**src/rtl/sad_uart_pkg.sv**
```systemverilog
// Shared types, ASCII constants and the double-dabble step for the SAD result UART.
// Holds no state.
package sad_uart_pkg;

    localparam int CLKS_PER_BIT_DEF = 434;
    localparam int REC_LEN          = 10;
    localparam int DD_STEPS         = 10;

    localparam logic [7:0] ASCII_M     = 8'h4D;
    localparam logic [7:0] ASCII_N     = 8'h4E;
    localparam logic [7:0] ASCII_COMMA = 8'h2C;
    localparam logic [7:0] ASCII_CR    = 8'h0D;
    localparam logic [7:0] ASCII_LF    = 8'h0A;
    localparam logic [7:0] ASCII_ZERO  = 8'h30;

    typedef enum logic [2:0] {
        ST_IDLE    = 3'd0,
        ST_CONVERT = 3'd1,
        ST_LOAD    = 3'd2,
        ST_SEND    = 3'd3,
        ST_DONE    = 3'd4
    } state_t;

    // One shift-add-3 iteration on three BCD digits, shifting in the next binary MSB.
    function automatic logic [11:0] dd_step(input logic [11:0] bcd, input logic bin_msb);
        logic [11:0] adj;
        adj = bcd;
        for (int d = 0; d < 3; d++) begin
            if (adj[d*4 +: 4] >= 4'd5) adj[d*4 +: 4] = adj[d*4 +: 4] + 4'd3;
        end
        return {adj[10:0], bin_msb};
    endfunction

    function automatic logic [7:0] digit_ascii(input logic [3:0] d);
        return ASCII_ZERO + {4'd0, d};
    endfunction

endpackage

```
**src/rtl/result_uart_tx_if.sv**
```systemverilog
// Host-side request/result bundle of the result UART: start/match/coords in, txd/busy/sendComplete out.
// Pure wiring, no latency.
interface result_uart_tx_if;
    logic       start;
    logic       match;
    logic [9:0] x_in;
    logic [8:0] y_in;
    logic       txd;
    logic       busy;
    logic       sendComplete;

    modport master (output start, match, x_in, y_in, input txd, busy, sendComplete);
    modport slave  (input start, match, x_in, y_in, output txd, busy, sendComplete);
endinterface

```
**src/rtl/uart_tx_byte.sv**
```systemverilog
// 8N1 byte serializer with its own baud counter; load accepted only while ready.
// Frame lasts 10*CLKS_PER_BIT cycles after the load edge; done is high in the last stop-bit cycle.
module uart_tx_byte #(
    parameter int CLKS_PER_BIT = 434
) (
    input  logic       clock,
    input  logic       notReset,
    input  logic       load,
    input  logic [7:0] data,
    output logic       ready,
    output logic       txd,
    output logic       done
);
    localparam logic [15:0] BAUD_LAST = 16'(CLKS_PER_BIT - 1);

    logic        active;
    logic [15:0] baud_cnt;
    logic [3:0]  bit_cnt;
    logic [8:0]  shreg;
    logic        bit_end;

    assign bit_end = active && (baud_cnt == BAUD_LAST);
    assign ready   = !active;
    // Combinational so the parent can reload on the very edge the stop bit ends.
    assign done    = bit_end && (bit_cnt == 4'd9);

    always_ff @(posedge clock or negedge notReset) begin
        if (!notReset) begin
            active   <= 1'b0;
            baud_cnt <= '0;
            bit_cnt  <= '0;
            shreg    <= '0;
            txd      <= 1'b1;
        end else if (load && !active) begin
            active   <= 1'b1;
            baud_cnt <= '0;
            bit_cnt  <= '0;
            shreg    <= {1'b1, data};
            txd      <= 1'b0;
        end else if (active) begin
            if (bit_end) begin
                baud_cnt <= '0;
                if (bit_cnt == 4'd9) begin
                    active <= 1'b0;
                    txd    <= 1'b1;
                end else begin
                    bit_cnt <= bit_cnt + 4'd1;
                    txd     <= shreg[0];
                    shreg   <= {1'b1, shreg[8:1]};
                end
            end else begin
                baud_cnt <= baud_cnt + 16'd1;
            end
        end
    end

endmodule

```
**src/rtl/result_uart_tx.sv**
```systemverilog
// Sends the SAD match result as a 10-byte ASCII record "M123,045\r\n" over 8N1 UART.
// sendComplete 1+10+10*(1+10*CLKS_PER_BIT) cycles after start; start ignored unless idle.
module result_uart_tx
    import sad_uart_pkg::*;
#(
    parameter int CLKS_PER_BIT = CLKS_PER_BIT_DEF
) (
    input  logic              clock,
    input  logic              notReset,
    result_uart_tx_if.slave   bus
);
    state_t      state;
    logic        match_lat;
    logic [9:0]  x_lat;
    logic [9:0]  x_sh;
    logic [9:0]  y_sh;
    logic [11:0] x_bcd;
    logic [11:0] y_bcd;
    logic [3:0]  cnv_cnt;
    logic [3:0]  index;
    logic        busy_r;
    logic        done_r;

    logic        byte_load;
    logic [7:0]  byte_dat;
    logic        byte_rdy;
    logic        byte_done;
    logic        txd_int;
    logic [11:0] x_dig;

    assign bus.txd          = txd_int;
    assign bus.busy         = busy_r;
    assign bus.sendComplete = done_r;
    assign byte_load        = (state == ST_LOAD);

    // x beyond three digits saturates; y (9 bit) always fits.
    assign x_dig = (x_lat > 10'd999) ? 12'h999 : x_bcd;

    always_comb begin
        byte_dat = ASCII_LF;
        case (index)
            4'd0:    byte_dat = match_lat ? ASCII_M : ASCII_N;
            4'd1:    byte_dat = digit_ascii(x_dig[11:8]);
            4'd2:    byte_dat = digit_ascii(x_dig[7:4]);
            4'd3:    byte_dat = digit_ascii(x_dig[3:0]);
            4'd4:    byte_dat = ASCII_COMMA;
            4'd5:    byte_dat = digit_ascii(y_bcd[11:8]);
            4'd6:    byte_dat = digit_ascii(y_bcd[7:4]);
            4'd7:    byte_dat = digit_ascii(y_bcd[3:0]);
            4'd8:    byte_dat = ASCII_CR;
            default: byte_dat = ASCII_LF;
        endcase
    end

    always_ff @(posedge clock or negedge notReset) begin
        if (!notReset) begin
            state     <= ST_IDLE;
            match_lat <= 1'b0;
            x_lat     <= '0;
            x_sh      <= '0;
            y_sh      <= '0;
            x_bcd     <= '0;
            y_bcd     <= '0;
            cnv_cnt   <= '0;
            index     <= '0;
            busy_r    <= 1'b0;
            done_r    <= 1'b0;
        end else begin
            done_r <= 1'b0;
            case (state)
                ST_IDLE: begin
                    if (bus.start) begin
                        match_lat <= bus.match;
                        x_lat     <= bus.x_in;
                        x_sh      <= bus.x_in;
                        y_sh      <= {1'b0, bus.y_in};
                        x_bcd     <= '0;
                        y_bcd     <= '0;
                        cnv_cnt   <= '0;
                        index     <= '0;
                        busy_r    <= 1'b1;
                        state     <= ST_CONVERT;
                    end
                end
                ST_CONVERT: begin
                    x_bcd   <= dd_step(x_bcd, x_sh[9]);
                    y_bcd   <= dd_step(y_bcd, y_sh[9]);
                    x_sh    <= {x_sh[8:0], 1'b0};
                    y_sh    <= {y_sh[8:0], 1'b0};
                    cnv_cnt <= cnv_cnt + 4'd1;
                    if (cnv_cnt == 4'(DD_STEPS - 1)) state <= ST_LOAD;
                end
                ST_LOAD: begin
                    if (byte_rdy) state <= ST_SEND;
                end
                ST_SEND: begin
                    if (byte_done) begin
                        if (index == 4'(REC_LEN - 1)) begin
                            busy_r <= 1'b0;
                            done_r <= 1'b1;
                            state  <= ST_DONE;
                        end else begin
                            index <= index + 4'd1;
                            state <= ST_LOAD;
                        end
                    end
                end
                ST_DONE: begin
                    state <= ST_IDLE;
                end
                default: state <= ST_IDLE;
            endcase
        end
    end

    uart_tx_byte #(
        .CLKS_PER_BIT(CLKS_PER_BIT)
    ) u_tx_byte (
        .clock    (clock),
        .notReset (notReset),
        .load     (byte_load),
        .data     (byte_dat),
        .ready    (byte_rdy),
        .txd      (txd_int),
        .done     (byte_done)
    );

endmodule

```
**src/flat_wrapper.sv**
```systemverilog
// flat-port wrapper written by rule: the top's interface ports become plain ports
module result_uart_tx_flat import sad_uart_pkg::*;
#(
    parameter int CLKS_PER_BIT = CLKS_PER_BIT_DEF
)
  (clock, notReset, bus_start, bus_match, bus_x_in, bus_y_in, bus_txd, bus_busy, bus_sendComplete);
  result_uart_tx_if bus_i ();
  input  logic clock;
  input  logic notReset;
  input wire logic [$bits(bus_i.start)-1:0] bus_start;
  input wire logic [$bits(bus_i.match)-1:0] bus_match;
  input wire logic [$bits(bus_i.x_in)-1:0] bus_x_in;
  input wire logic [$bits(bus_i.y_in)-1:0] bus_y_in;
  output wire logic [$bits(bus_i.txd)-1:0] bus_txd;
  output wire logic [$bits(bus_i.busy)-1:0] bus_busy;
  output wire logic [$bits(bus_i.sendComplete)-1:0] bus_sendComplete;
  assign bus_i.start = bus_start;
  assign bus_i.match = bus_match;
  assign bus_i.x_in = bus_x_in;
  assign bus_i.y_in = bus_y_in;
  assign bus_txd = bus_i.txd;
  assign bus_busy = bus_i.busy;
  assign bus_sendComplete = bus_i.sendComplete;
  result_uart_tx #(.CLKS_PER_BIT(CLKS_PER_BIT)) u_core (.clock(clock), .notReset(notReset), .bus(bus_i));
endmodule
```
**config.mk**
```make
export PLATFORM = ihp-sg13g2
export DESIGN_NAME = result_uart_tx_flat
export DESIGN_NICKNAME = d
export VERILOG_FILES = /design/src/rtl/sad_uart_pkg.sv /design/src/rtl/result_uart_tx_if.sv /design/src/rtl/uart_tx_byte.sv /design/src/rtl/result_uart_tx.sv /design/src/flat_wrapper.sv
export SDC_FILE = /design/constraint.sdc
export NUM_CORES = 1
export LEC_CHECK = 0
export BUFFER_PORTS_ARGS = -buffer_cell sg13g2_buf_2
export CAP_MARGIN = 10
export CORE_MARGIN = 20
export CORE_UTILIZATION = 45
export CTS_CLUSTER_DIAMETER = 100
export DETAILED_ROUTE_END_ITERATION = 10
export SYNTH_ARGS = -nofsm -noshare
export SYNTH_HDL_FRONTEND = slang
export SYNTH_SLANG_ARGS = --single-unit
```
**constraint.sdc**
```tcl
create_clock -name clock -period 1.93 [get_ports clock]
set_clock_uncertainty 0.05 [all_clocks]
set_input_delay 0.4825 -clock clock [delete_from_list [all_inputs] [get_ports clock]]
set_output_delay 0.4825 -clock clock [all_outputs]
set_load 0.01 [all_outputs]
```
### After elaboration in Yosys (flattened, before gate mapping)

Cells that the tools add are included.
Widths: inputs -> output; s select.

| word-level totals | value |
|---|---|
| register bits after elaboration | 99 |
| input port bits | 23 |
| output and inout bits | 3 |
| word-level logic and storage cells | 131 |

| operators by class | value |
|---|---|
| add/subtract/negate cells | 16 |
| magnitude comparators | 7 |
| equality and inequality tests | 22 |
| mux-type cells | 53 |
| reductions and logical operators | 17 |

Operators with widths:

| cell | count |
|---|---|
| $pmux 8 s9 | 1 |
| $mux 16 | 3 |
| $pmux 12 s2 | 2 |
| $mux 4 | 11 |
| $add 6x4->7 const A | 6 |
| $pmux 10 s2 | 2 |
| $mux 9 | 4 |
| $ge 4x3->1 const B | 6 |
| $mux 12 | 2 |
| $mux 3 | 7 |
| $mux 10 | 2 |
| $add 16x1->16 const B | 1 |
| $add 4x2->4 const B | 4 |
| $eq 16x9->1 const B | 1 |
| $eq 4x3->1 const B | 4 |
| $eq 4x4->1 const B | 4 |
| $pmux 4 s2 | 2 |
| $mux 1 | 14 |
| $add 4x1->4 const B | 3 |
| $pmux 3 s4 | 1 |
| $reduce_and 4->1 | 3 |
| $gt 10x10->1 const B | 1 |
| $eq 4x2->1 const B | 2 |
| $ne 2x2->1 const B | 4 |
| other kinds (14) | 25 |

### Depth between registers and ports, before layout

Gate-level depths: netlist of run 1.

| logic depth | value |
|---|---|
| depth in word-level cells | 5 |
| gate-level depth with buffers | 9 |
| gate-level depth less buffers | 5 |

### Cells and area by module

A second synthesis of run 1 with hierarchy kept.

| unflattened totals | value |
|---|---|
| cells, all modules | 532 |
| area, all modules | 9,316.2 um^2 |

Modules (own cells, without submodules):

| module | times used | cells an instance | area each (um^2) | seq. area each (um^2) |
|---|---|---|---|---|
| result_uart_tx | 1 | 369 | 6,333.5 | 3,184.3 |
| uart_tx_byte | 1 | 163 | 2,982.7 | 1,518.7 |

### Worst setup path before layout of run 1

OpenSTA, ideal clock, no wires.

| timing path | value |
|---|---|
| kind | reg2reg |
| from | register u_core.u_tx_byte.baud_cnt[1] |
| to | register u_core.u_tx_byte.bit_cnt[3] |
| library setup time | 0.122 ns |
| data arrival time | 1.165 ns |
| required time | 1.758 ns |
| setup slack | 0.593 ns |
| cell stages (with the launch flop) | 8 |
| path buffers | 2 |
| period minus slack after synthesis | 1.337 ns |
| cells stage by stage | dfrbpq_1 -> buf_16 -> or4_1 -> nor4_2 -> and2_1 -> buf_8 -> and4_1 -> mux2_1 |

| on the way | value |
|---|---|
| cells in the longest elaborated chain, start to end | 4 |

Ends and longest elaborated chain:

| item | RTL line | text |
|---|---|---|
| from (decl) | uart_tx_byte.sv:17 | `logic [15:0] baud_cnt;` |
| from (signal assigned) | uart_tx_byte.sv:52 | `baud_cnt <= baud_cnt + 16'd1;` |
| $eq 16x9->1 | uart_tx_byte.sv:22 | `assign bit_end = active && (baud_cnt == BAUD_LAST);` |
| $logic_and 1x1->1 | uart_tx_byte.sv:22 |  |
| $reduce_bool 2->1 (no source line) | -- |  |
| $reduce_and 3->1 (no source line) | -- |  |
| to (signal assigned) | uart_tx_byte.sv:47 | `bit_cnt <= bit_cnt + 4'd1;` |
| to (decl) | uart_tx_byte.sv:18 | `logic [3:0] bit_cnt;` |

Every way passes these cells.
A chain may end at the register's enable or synchronous reset.

### Final worst setup path of run 1

| timing path | value |
|---|---|
| from | register u_core.u_tx_byte.baud_cnt[4] |
| to | register u_core.u_tx_byte.shreg[5] |

| on the way | value |
|---|---|
| cells in the longest elaborated chain, start to end | 4 |

Ends and longest elaborated chain:

| item | RTL line | text |
|---|---|---|
| $eq 16x9->1 | uart_tx_byte.sv:22 |  |
| $logic_and 1x1->1 | uart_tx_byte.sv:22 |  |
| $reduce_bool 2->1 (no source line) | -- |  |
| $reduce_and 3->1 (no source line) | -- |  |
| to (signal assigned) | uart_tx_byte.sv:38 | `shreg <= {1'b1, data};` |
| to (signal assigned) | uart_tx_byte.sv:49 | `shreg <= {1'b1, shreg[8:1]};` |
| to (decl) | uart_tx_byte.sv:19 | `logic [8:0] shreg;` |

Every way passes these cells.

==> results of run 1 <==
[routing by layer]
metal | track usage, % | routed length [um] | vias to the layer above
Metal1 | - | - | 2168
Metal2 | 15.6 | 8060 | 1907
Metal3 | 10.7 | 7250 | 69
Metal4 | 0 | 462 | 0
Metal5 | 0 | 0 | -
[worst min-delay path, delay by kind of cell, from the launching register on]
| family | cells | cell delay [ns] |
|---|---|---|
| flops | 1 | 0.18 |
| compound gates | 1 | 0.04 |
| simple gates | 1 | 0.04 |
[sequential cells by signal, indices dropped and copies added (netlist names), 3 cells and up]
register and cells:
u_core.cnv_cnt 4, u_core.index 4, u_core.state 3, u_core.u_tx_byte.baud_cnt 16, u_core.u_tx_byte.bit_cnt 4, u_core.u_tx_byte.shreg 9
u_core.x_bcd 12, u_core.x_lat 7, u_core.x_sh 10, u_core.y_bcd 12, u_core.y_sh 10
[how the worst max path moves through the flow]
| stage | from | endpoint | slack, ns | depth (start not counted) |
|---|---|---|---|---|
| 3_3_place_gp | u_core.u_tx_byte.baud_cnt[4]$_DFFE_PN0P_ | u_core.u_tx_byte.shreg[4]$_DFFE_PN0P_ | 0.39 | 6 |
| 5_1_grt | u_core.u_tx_byte.baud_cnt[4]$_DFFE_PN0P_ | u_core.u_tx_byte.shreg[5]$_DFFE_PN0P_ | 0.13 | 6 |
| 3_5_place_dp | u_core.u_tx_byte.baud_cnt[5]$_DFFE_PN0P_ | u_core.u_tx_byte.shreg[4]$_DFFE_PN0P_ | 0.31 | 6 |
| 4_1_cts | u_core.u_tx_byte.baud_cnt[5]$_DFFE_PN0P_ | u_core.u_tx_byte.shreg[5]$_DFFE_PN0P_ | 0.29 | 6 |
| 2_1_floorplan | u_core.u_tx_byte.baud_cnt[1]$_DFFE_PN0P_ | u_core.u_tx_byte.bit_cnt[3]$_DFFE_PN0P_ | 0.59 | 7 |
| 6_report | u_core.u_tx_byte.baud_cnt[4]$_DFFE_PN0P_ | u_core.u_tx_byte.shreg[5]$_DFFE_PN0P_ | 0.30 | 6 |
[layout make-up]
type / count / area (um^2)
Sequential cell: 96 / 4700
Timing Repair Buffer: 77 / 604
Clock buffer: 17 / 749
Fill cell: 1158 / 10100
Multi-Input combinational cell: 396 / 3910
Inverter: 43 / 236
[through the flow]
stage | total power (W) | setup slack (ns) | cell area [um^2] | hold WS (ns) | util (%)
floorplan | 0.00266 | 0.593 | 9490 | 0.211 | -
global placement | 0.00270 | 0.387 | 9450 | 0.230 | 46.6
detailed placement | 0.00271 | 0.313 | 9450 | 0.235 | 46.6
CTS | 0.00454 | 0.290 | 10200 | 0.244 | 50.3
global route | 0.00462 | 0.133 | 10200 | 0.208 | 50.3
finish | 0.00450 | 0.297 | 10200 | 0.238 | 50.3
[where the power goes]
group | switching, W | internal, W | total (W)
logic | 0.0000333 | 0.0000169 | 0.0000503
registers | 0 | 0.00263 | 0.00263
clock network | 0.000583 | 0.00124 | 0.00182
total | 0.000616 | 0.00389 | 0.00450
[logic make-up after synthesis]
group / count (synthesis) / synth area share (%)
AO/OA/AOI/OAI: 115 / 12.1
XOR/XNOR: 14 / 2.14
buffers and inverters: 89 / 9.22
flip-flops: 96 / 49.6
multiplexers: 21 / 4.02
AND/OR/NAND/NOR: 246 / 23.0
[layout by cell type (no fill, tap or decap), types with 11 or more instances in the layout]
master / instances
a22oi_1: 31
nor2_1: 75
mux2_1: 21
nor3_1: 31
dfrbpq_1: 96
o21ai_1: 63
nand4_1: 15
and2_1: 11
nand3_1: 24
a21oi_1: 11
buf_1: 52
buf_16: 16
buf_2: 25
nand2_1: 39
inv_1: 42
==> out/results.txt, run 1 <==
The run finished, with violations left. The checks that failed: fanout limit. In this run the number of H-tree levels came out at 4. Data arrives at the worst endpoint at 1.74 ns. Worst min-delay path class: reg -> reg. Static timing analysis puts the maximum clock frequency at 612 MHz. For the number of max-fanout violations in the final report, the log shows 1.

For hold timing, the worst endpoint is u_core.u_tx_byte.shreg[7]$_DFFE_PN0P_. On the critical path, the stage with the largest delay is an instance of nand4_1. Of all cell types, the one taking the most synthesized area is dfrbpq_1. After clock tree synthesis, the clock-pin slew on the worst setup and hold paths is 0.03 ns.

Global routing used 6.45% of the available tracks across all layers. The Yosys warning count was 1; the clock tree buffer depth was 2. The tools report the reg-to-reg startpoint as u_core.u_tx_byte.baud_cnt[4]$_DFFE_PN0P_. The logs give 0 for the count of final max-slew check failures and 0 for the tap cell count. The final period utilization works out to 84.6%. Averaged over all synthesized cells, the footprint is 16.3 um^2. Once the floorplan was initialized, standard cells occupied 46.8% of the core. Setup repair after global routing left no endpoint under its margin.

Detailed routing inserted a total of 4144 vias. Once the clock tree was built, the setup fixing pass inserted 0 buffers. Power spread over the standard cell area amounts to 441 nW/um^2. After detailed routing, the average wire length per cell comes to 25.1 um. Ranked by total cell area, the synthesized netlist is headed by dfrbpq_1 50%, o21ai_1 6.0%, nor2_1 5.7%. Estimated wirelength of the detail-placed design: 11800 um. The die height came out at 185 um.

The chip width came out at 185 um. Buffers inserted to repair hold after CTS numbered 0. The area overhead of the layout relative to synthesis works out to 7.53%. Start-to-end type of the worst setup path: reg -> reg.

At the end of routability-driven placement, the weighted congestion stood at 0.499. In the final design database the tool counted 654 nets. The mean number of vias per cell came out at 6.59. The number of antenna violations at the first check in global routing is 0. In this run the critical register-to-register path is captured at u_core.u_tx_byte.shreg[5]$_DFFE_PN0P_. TritonCTS built the clock tree.

Along the worst hold path, the cell count comes to 2. The maximum net fanout on the critical path works out to 8. The critical path goes through nand4_1 > nor3_2 > and3_1 > buf_1 > mux2_1 > o21ai_1.

The pin count of the biggest net entering global routing is 17, and the leftover overflow at the end of global routing is 0. The worst-case IR drop observed on VDD is 7.78 mV. Max-cap violations in this run came to 0. The combined area of all synthesized cells came out at 9490 um^2. The worst register-to-register path has a depth of 6. Headroom to the max-slew limit came out at 85.4%. The final layout contains routed wiring with a total length of 15800 um.

Data on the critical path is required at its endpoint by 2.04 ns. For the pin with the worst max-slew slack, the measured transition is 0.366 ns. Cell at the root of the clock tree: buf_8. The count of input and output buffers came out at 25.

The repair_antennas step left the layout with diodes totalling 0. The analysis attributes to cell leakage a power of 685 nW. The worst hold path begins at u_core.u_tx_byte.shreg[8]$_DFFE_PN0P_.

The number of clock sinks was 96; the area of the die was 34300 um^2. Counting instances in the post-synthesis netlist gives the leading cell types as 96 x dfrbpq_1, 75 x nor2_1, 63 x o21ai_1, 42 x inv_1, 39 x nand2_1. The maximum cell stage delay along the critical path is 0.29 ns, and the gate count after technology mapping is 581. The first global-routing pass estimated 26000 um of wire.

Setup violations remaining at the end of the flow were counted as 0. For the fraction of the yosys area taken by sequential cells, the log shows 49.6%. The primary flip-flop cell chosen by synthesis mapping is dfrbpq_1.

Post-cts resize count: 0. TritonCTS created 17 clock buffers. The worst register-to-register path has a setup slack of 0.30 ns. The detailed router finished its first iteration with 239 violations.

The first detailed-routing pass took 4 iterations. Kind of cell adding the most delay to the critical path: simple AND/OR/NAND/NOR gates. The remaining number of nets flagged by the antenna check after routing was 0. Number of cells in the finished layout apart from fillers: 629. The number of synthesized register bits was 96; the via count of the first global-routing pass was 4306. The number of hold-slack violations in the final timing report is 0. The worst path needs 1.63 ns of the cycle, external delays included.

In the post-synthesis netlist, the cell with the most instances is dfrbpq_1. STA classifies the critical path startpoint as a flop. The tools report the DRC violation count after routing as 0. For the final routed database, the setup TNS stands at 0 ns. The synthesized net count is 604, and the number of placed cells counting well taps is 612.

The endpoint class of the critical path is a flop. The top-level I/O count is 26. Cells with a size suffix above 1 make up 8.11% of the layout. The synthesized netlist contains 37 unique library cells. The number of buffer and inverter stages on the critical path was 1; the area of the core was 20300 um^2. The synthesized design devotes to its leading area cell type 49.6% of total area.

The floorplan has 37 rows. For the worst-skew pair, the clock arrives at the later sink with an insertion delay of 0.30 ns.
Power figures use the tool's default switching activity.
==> run 2, diff against run 1 <==
- clock period: 1.93 -> 1.6 ns (I/O delays scaled with it)
==> run 2 against run 1 <==
Compared with the run above:
- the flow still finishes with violations (fanout limit)
- sequential power grew 21%
- first-iteration DRC count grew 13%
- sequential share of layout area shrank 0.37 points
- sequential cell count is the same
- critical path depth is the same
- register-to-register slack lost 0.19 ns
- critical path type unchanged
- highest routed layer unchanged
==> out/results.txt, run 2 (synthesized netlist as in run 1, its figures left out) <==
The number of hold-slack violations in the final timing report is 0 (unchanged). The logs give 1 (unchanged) for the number of max-fanout violations in the final report and 0 (unchanged) for the post-cts resize count. The maximum cell stage delay along the critical path is 0.29 ns (about the same). The final period utilization came out at 93.1% (was 84.6%). The area of the die was 34300 um^2 (unchanged).

For the number of rows in the core area, the log shows 37 (unchanged). The remaining number of nets flagged by the antenna check after routing was 0 (unchanged). The clock network power share came out at 40.4% (was 40.5%). The run finished, with violations left.

Reg-to-reg startpoint: u_core.u_tx_byte.baud_cnt[9]$_DFFE_PN0P_ (was u_core.u_tx_byte.baud_cnt[4]$_DFFE_PN0P_). The tools report the highest ir drop seen on vdd as 4.65 mV (was 7.78 mV). The switching part of the total was 13.6% (was 13.7%). The number of clock buffers inserted by TritonCTS was 17 (unchanged). Most used cells in the layout excluding fill and tap cells: 96 x dfrbpq_1, 75 x nor2_1, 63 x o21ai_1 (unchanged). The number of levels the H-tree was split into is 4 (unchanged), and the count of input and output buffers is 25 (unchanged). The switching component of the power came out at 0.000736 W (was 0.000616 W). The tools report the wire length on Metal4 as 334 um (was 462 um).

The Metal3 layer wire length in the routed design was 7300 um (was 7250 um). The tools report the number of maximum-capacitance constraint violations as 0 (unchanged). The insertion delay of the later-clocked pin in the worst-skew pair is 0.30 ns (about the same).

The logs give 0 (unchanged) for the leftover overflow at the end of global routing and 0 (unchanged) for the tap cell count. The final critical-path required period was 1.49 ns (was 1.63 ns). The number of buffer and inverter stages on the critical path is 1 (unchanged). The worst min-delay path class was reg -> reg (unchanged). The chip width came out at 185 um (unchanged). The transition time of the tightest slew-check pin works out to 0.365 ns (was 0.366 ns). The die height was 185 um (unchanged); the fraction of final layout cells with drive strength greater than 1 was 9.26% (was 8.11%).

For the top-level I/O count, the log shows 26 (unchanged). The mean number of vias per cell was 6.60 (was 6.59). Final weighted congestion in routability-driven placement: 0.498 (was 0.499). The routed length per placed instance is 24.8 um (was 25.1 um). The leakage power is 677 nW (was 685 nW), and the estimated wirelength of the detail-placed design is 11900 um (was 11800 um). The tools report the number of diodes as 0 (unchanged). The start-to-end type of the worst setup path was reg -> reg (unchanged).

Total setup violations reported at the end of the flow: 0 (unchanged). Quantity of hold-fixing buffers added after cts: 0 (unchanged). The tools report the pin count of the biggest net entering global routing as 17 (unchanged).

The sort of element at the start of the critical path was a flop (unchanged). The design internal power was 0.00469 W (was 0.00389 W). The run gives 85.4% (about the same) as the worst relative slew slack. The area of the core was 20300 um^2 (unchanged).

The library cell contributing the largest single delay on the critical path is and3_1 (was nand4_1). The number of vias in the routed layout was 4204 (was 4144); the smallest hold slack was 0.237 ns (was 0.238 ns). The initial cell density of the core is 46.8% (unchanged).

Violations in the final reports: fanout limit (unchanged). The number of flip-flops in the largest register is 16 (unchanged), and the first-pass detailed-route iteration total is 4 (unchanged). TritonCTS built the clock tree. The highest achievable clock rate is 671 MHz (was 612 MHz). The number of antenna violations at the first check in global routing came out at 0 (unchanged).

The summed negative setup slack over all endpoints was 0 ns (unchanged). The iteration-0 DRC count of the detailed router is 269 (was 239), and the count of final max-slew check failures is 0 (unchanged). The run gives 8150 um (was 8060 um) as the length of routed wiring on Metal2. The power density normalized to cell area works out to 528 nW/um^2 (was 441 nW/um^2). The clock transition at the register clock pins on the worst setup and hold paths after CTS is 0.03 ns (about the same). The tools report the worst setup path startpoint as u_core.u_tx_byte.baud_cnt[9]$_DFFE_PN0P_ (was u_core.u_tx_byte.baud_cnt[4]$_DFFE_PN0P_).

The DRC violation count after routing was 0 (unchanged). Buffers inserted during post-CTS setup optimization: 0 (unchanged). The area overhead of the layout relative to synthesis came out at 8.41% (was 7.53%).

The global-route wire length before repair is 26000 um (about the same). Setup repair after global routing left no endpoint under its margin. The number of nets in the final layout was 662 (was 654); the number of clock sinks was 96 (unchanged). The maximum net fanout on the critical path is 8 (unchanged). The logs give 1.73 ns (was 2.04 ns) for the required time of the worst setup path and 50.7% (was 50.3%) for the post-route core utilization. For the total global-route track usage, the log shows 6.43% (was 6.45%).

Kind of cell adding the most delay to the critical path: simple AND/OR/NAND/NOR gates (unchanged). The sequential cell fraction of total power came out at 58.5% (was 58.4%). The beginning of the worst hold path is u_core.u_tx_byte.shreg[8]$_DFFE_PN0P_ (unchanged).

The most flop-heavy register was u_core.u_tx_byte.baud_cnt (unchanged). The cell at the root of the clock tree is buf_8 (unchanged). For the data arrival time of the critical path, the log shows 1.62 ns (was 1.74 ns). List of cells traversed by the critical path: or4_1 > nor4_2 > and3_1 > buf_1 > nand3b_1 > nand3_1 (was nand4_1 > nor3_2 > and3_1 > buf_1 > mux2_1 > o21ai_1). The via count of the first global-routing pass was 4330 (was 4306). Leading registers by flop count: u_core.u_tx_byte.baud_cnt: 16 flops, u_core.x_bcd: 12 flops, u_core.y_bcd: 12 flops (unchanged). For the aggregate routed wire length, the log shows 15800 um (unchanged). The tools report the combinational share of power as 1.2% (was 1.1%). The most frequent standard cell in the layout excluding fill and tap cells was dfrbpq_1 (unchanged). The endpoint class of the critical path is a flop (unchanged).

The tools report the clock tree buffer depth as 2 (unchanged).
==> run 2: changes by cell type in the layout (fill, tap and decap cells not counted) <==
cell,previous run,this run
buf_2,25,31
buf_4,0,2
==> run 2: path summary, 6_finish.rpt <==
| path | end | cells after the start | slack, ns |
|---|---|---|---|
| max | u_core.u_tx_byte.shreg[2]$_DFFE_PN0P_ | 6 | 0.11 |
| min | u_core.u_tx_byte.shreg[7]$_DFFE_PN0P_ | 2 | 0.24 |
| max reg2reg | u_core.u_tx_byte.shreg[2]$_DFFE_PN0P_ | 6 | 0.11 |
| min reg2reg | u_core.u_tx_byte.shreg[7]$_DFFE_PN0P_ | 2 | 0.24 |
| max in group asynchronous | u_core.y_bcd[4]$_DFFE_PN0P_ | 3 | 0.79 |
| min in group asynchronous | u_core.y_sh[2]$_DFFE_PN0P_ | 1 | 0.27 |
==> run 2: tightest hold or removal path, delay by kind of cell (launching register included) <==
kind | cells | cell delay, ns
compound gates | 1 | 0.04
flops | 1 | 0.17
simple gates | 1 | 0.03
==> run 2: final cells by class <==
| type | instances | area [um^2] |
|---|---|---|
| timing repair buffer | 85 | 688 |
| clock buffer | 17 | 749 |
| sequential | 96 | 4700 |
| fill | 1177 | 9990 |
| inverter | 43 | 236 |
| multi-input combinational | 396 | 3910 |
==> run 2: per-stage QoR <==
stage	cell area [um^2]	setup slack [ns]	instances	power, W
global route	10300	0.0391	637	0.00555
detailed placement	9530	0.125	619	0.00327
floorplan	9490	0.263	581	0.00320
finish	10300	0.110	637	0.00543
global placement	9530	0.176	619	0.00326
CTS	10300	0.117	636	0.00546
==> run 2: power by group through the flow <==
stage	logic, W	registers (W)	clock network (W)
global placement	0.0000618	0.00320	0
global route	0.0000690	0.00317	0.00231
CTS	0.0000641	0.00317	0.00223
detailed placement	0.0000640	0.00320	0
floorplan	0.0000000681	0.00320	0
finish	0.0000627	0.00317	0.00219
==> run 2: routing by layer <==
metal | GRT usage, % | part of all wire, %
Metal5 | 0 | 0
Metal4 | 0 | 2.1
Metal3 | 10.8 | 46
Metal2 | 15.5 | 52
==> run 3, diff against run 2 <==
- BUFFER_PORTS_ARGS: -buffer_cell sg13g2_buf_2 -> default
- CORE_ASPECT_RATIO: default -> 0.75
- DONT_BUFFER_PORTS: default -> 1
- SYNTH_HIERARCHICAL: default -> 1
==> run 3 against run 2 <==
Compared with the run above:
- via count fell by 10%
- the flow still finishes with violations (fanout limit)
- synthesized area fell by 1.8%
- sequential cell count did not move
- maximum frequency barely moved
- first-iteration DRC count fell by 15%
- highest routed layer is now Metal5
- worst hold slack got worse by 0.073 ns
- register-to-register slack barely moved
==> out/results.txt, run 3 <==
The tools report the cell at the root of the clock tree as buf_8 (unchanged). For the number of placed cells counting well taps, the log shows 546 (was 619). Area overhead of the layout relative to synthesis: 8.74% (was 8.41%). The pin count of the biggest net entering global routing is 97 (was 17).

The tools report the number of clock sinks as 96 (unchanged). The post-route core utilization was 50.6% (was 50.7%). Number of synthesized register bits: 96 (unchanged). The number of flip-flops in the largest register was 16 (unchanged); the DRC violation count after routing was 0 (unchanged). The logs give 228 (was 269) for the iteration-0 DRC count of the detailed router and 9320 um^2 (was 9490 um^2) for the combined area of all synthesized cells. The top cell type's share of synthesized area is 50.5% (was 49.6%). The die height works out to 165 um (was 185 um). The run gives 566 (was 637) as the number of cells in the finished layout apart from fillers. The worst min-delay path class is in -> async (was reg -> reg). Most used cells in the layout excluding fill and tap cells: 96 x dfrbpq_1, 70 x mux2_1, 47 x o21ai_1 (was 96 x dfrbpq_1, 75 x nor2_1, 63 x o21ai_1). The initial cell density of the core came out at 46.5% (was 46.8%).

The run gives 1.61 ns (was 1.62 ns) as the data arrival time of the critical path. The primary flip-flop cell chosen by synthesis mapping is dfrbpq_1 (unchanged). For the number of antenna violations at the first check in global routing, the log shows 0 (unchanged).

The logs give 0.494 (was 0.498) for the final weighted congestion in routability-driven placement and 532 (was 581) for the gate count after technology mapping. Most instantiated library cell after synthesis: dfrbpq_1 (unchanged). Area of the die: 33900 um^2 (was 34300 um^2). The via count of the first global-routing pass was 3924 (was 4330).

For the leftover overflow at the end of global routing, the log shows 0 (unchanged). The run finished, with violations left. For the number of max-fanout violations in the final report, the log shows 1 (unchanged). Cells taking the most area after synthesis: dfrbpq_1 50%, mux2_1 14%, o21ai_1 4.6% (was dfrbpq_1 50%, o21ai_1 6.0%, nor2_1 5.7%). The power consumption was 0.00901 W (was 0.00543 W); the summed negative setup slack over all endpoints was 0 ns (unchanged).

The run gives 0 (unchanged) as the number of maximum-capacitance constraint violations. The top-level I/O count came out at 26 (unchanged). Setup repair after global routing left no endpoint under its margin. The number of clock buffers inserted by TritonCTS came out at 17 (unchanged). The run gives 683 nW (was 677 nW) as the leakage power.

The first-pass detailed-route iteration total was 4 (unchanged). The highest ir drop seen on vdd is 10.5 mV (was 4.65 mV), and the number of distinct library cells after synthesis is 35 (was 37). Mean instance size in the synthesized netlist: 17.5 um^2 (was 16.3 um^2). The global-route wire length before repair came out at 23900 um (was 26000 um).

Clock tree buffer depth: 2 (unchanged). For the number of nets in the final layout, the log shows 591 (was 662). The chip width works out to 206 um (was 185 um). The power density normalized to cell area is 889 nW/um^2 (was 528 nW/um^2).

The mean number of vias per cell is 6.67 (was 6.60), and the quantity of hold-fixing buffers added after cts is 0 (unchanged). The maximum net fanout on the critical path works out to 7 (was 8). The tools report the number of hold-slack violations in the final timing report as 0 (unchanged). The sort of element at the start of the critical path was a flop (unchanged). TritonCTS built the clock tree. Violations in the final reports: fanout limit (unchanged). The most frequent standard cell in the layout excluding fill and tap cells is dfrbpq_1 (unchanged). The routed length per placed instance was 25.4 um (was 24.8 um); the Yosys warning count was 5 (was 1). For the required time of the worst setup path, the log shows 1.72 ns (was 1.73 ns). Most flop-heavy register: u_core/u_tx_byte/baud_cnt (was u_core.u_tx_byte.baud_cnt). Fraction of the yosys area taken by sequential cells: 50.5% (was 49.6%). The tools report the number of diodes as 0 (unchanged).

For the area of the core, the log shows 20000 um^2 (was 20300 um^2). The total global-route track usage came out at 5.99% (was 6.43%). The insertion delay of the later-clocked pin in the worst-skew pair was 0.29 ns (was 0.30 ns). Endpoint class of the critical path: a flop (unchanged). The count of input and output buffers works out to 0 (was 25). The fraction of final layout cells with drive strength greater than 1 is 5.83% (was 9.26%), and the total setup violations reported at the end of the flow is 0 (unchanged). For the synthesized net count, the log shows 555 (was 604). The start-to-end type of the worst setup path was reg -> reg (unchanged). The smallest hold slack is 0.164 ns (was 0.237 ns). The transition time of the tightest slew-check pin came out at 0.342 ns (was 0.365 ns).

The number of rows in the core area came out at 32 (was 37). Leading registers by flop count: u_core/u_tx_byte/baud_cnt: 16 flops, u_core/x_bcd: 12 flops, u_core/y_bcd: 12 flops (was u_core.u_tx_byte.baud_cnt: 16 flops, u_core.x_bcd: 12 flops, u_core.y_bcd: 12 flops). The library cell with the largest summed area after synthesis was dfrbpq_1 (unchanged).

The run gives 14400 um (was 15800 um) as the aggregate routed wire length. The count of final max-slew check failures is 0 (unchanged), and the clock transition at the register clock pins on the worst setup and hold paths after CTS is 0.03 ns (about the same). The highest achievable clock rate was 671 MHz (about the same); the number of vias in the routed layout was 3774 (was 4204). The run gives 0 (unchanged) as the tap cell count.

Ranking of synthesized cells by instance count: 96 x dfrbpq_1, 70 x mux2_1, 47 x o21ai_1, 46 x nor2_1 (was 96 x dfrbpq_1, 75 x nor2_1, 63 x o21ai_1, 42 x inv_1, 39 x nand2_1). The final period utilization was 93.2% (was 93.1%). Number of levels the H-tree was split into: 4 (unchanged). The worst relative slew slack was 86.3% (was 85.4%); the final critical-path required period was 1.49 ns (about the same). The estimated wirelength of the detail-placed design is 10300 um (was 11900 um). The remaining number of nets flagged by the antenna check after routing was 0 (unchanged).
[run 3: worst max-delay path, cell delays in order, from the launching register on]
cell and delay (ns):
dfrbpq_1 0.23, nor4_2 0.18, and4_1 0.21, and2_1 0.10, and2_1 0.11, nand2_2 0.09
nor2_2 0.07, nand2_2 0.06, buf_4 0.09, nor3_1 0.08, a21o_1 0.10
[run 3: area by class of cell]
cell class | count | area (um^2)
clock buffer | 17 | 749
fill | 1092 | 9900
inverter | 37 | 201
multi-input combinational | 369 | 4100
sequential | 96 | 4700
tie | 1 | 7.26
timing repair buffer | 46 | 368
[run 3: path summary, 6_finish.rpt]
check | from | to | slack (ns) | cells after the start
min reg2reg | u_core/y_sh[1]$_DFFE_PN0P_ | u_core/y_sh[1]$_DFFE_PN0P_ | 0.23 | 2
max in group asynchronous | notReset | u_core/y_bcd[1]$_DFFE_PN0P_ | 1.26 | 0
min in group clock | bus_x_in[5] | u_core/x_lat[5]$_DFFE_PN0P_ | 0.18 | 1
max | u_core/u_tx_byte/baud_cnt[1]$_DFFE_PN0P_ | u_core/index[1]$_DFFE_PN0P_ | 0.11 | 10
max reg2reg | u_core/u_tx_byte/baud_cnt[1]$_DFFE_PN0P_ | u_core/index[1]$_DFFE_PN0P_ | 0.11 | 10
min | notReset | u_core/u_tx_byte/baud_cnt[13]$_DFFE_PN0P_ | 0.16 | 0
[run 3: metrics by stage]
stage	setup WS, ns	instance area (um^2)
final	0.109	10100
after global routing	0.00786	10100
after CTS	0.0578	10100
after detailed placement	0.0599	9340
after global placement	0.110	9340
after floorplan	-0.0168	9340
[run 3: timing repair]
action / 4_1_cts / 5_1_grt
setup buffers: 0 / 3
resized for setup: 0 / 1
endpoints found under the setup margin: 0 / 4
[run 3: cells by family (layout without fill, tap and decap cells)]
logic type | count (synthesis) | count (layout) | synth area share, %
xor+xnor | 15 | 15 | 2.34
compound gates | 99 | 99 | 10.4
mux | 70 | 70 | 13.6
buf+inv | 66 | 100 | 5.61
other cells | 1 | 1 | 0.0779
simple gates | 185 | 185 | 17.5
flops | 96 | 96 | 50.5
[run 3: layer usage]
layer   share of wire, %  vias to the layer above  wire [um]  global-route usage, %
Metal5             0.056                        -          8                      0
Metal4               2.2                        4        319                      0
Metal3                47                       82       6760                   10.2
Metal2                51                     1691       7270                   14.2
Metal1                 -                     1997          -                      -
[run 3: report_power, final]
| part | internal (W) | switching [W] |
|---|---|---|
| Combinational | 0.000983 | 0.000875 |
| Sequential | 0.00445 | 0.000524 |
| Clock | 0.00149 | 0.000683 |
| Total | 0.00693 | 0.00208 |
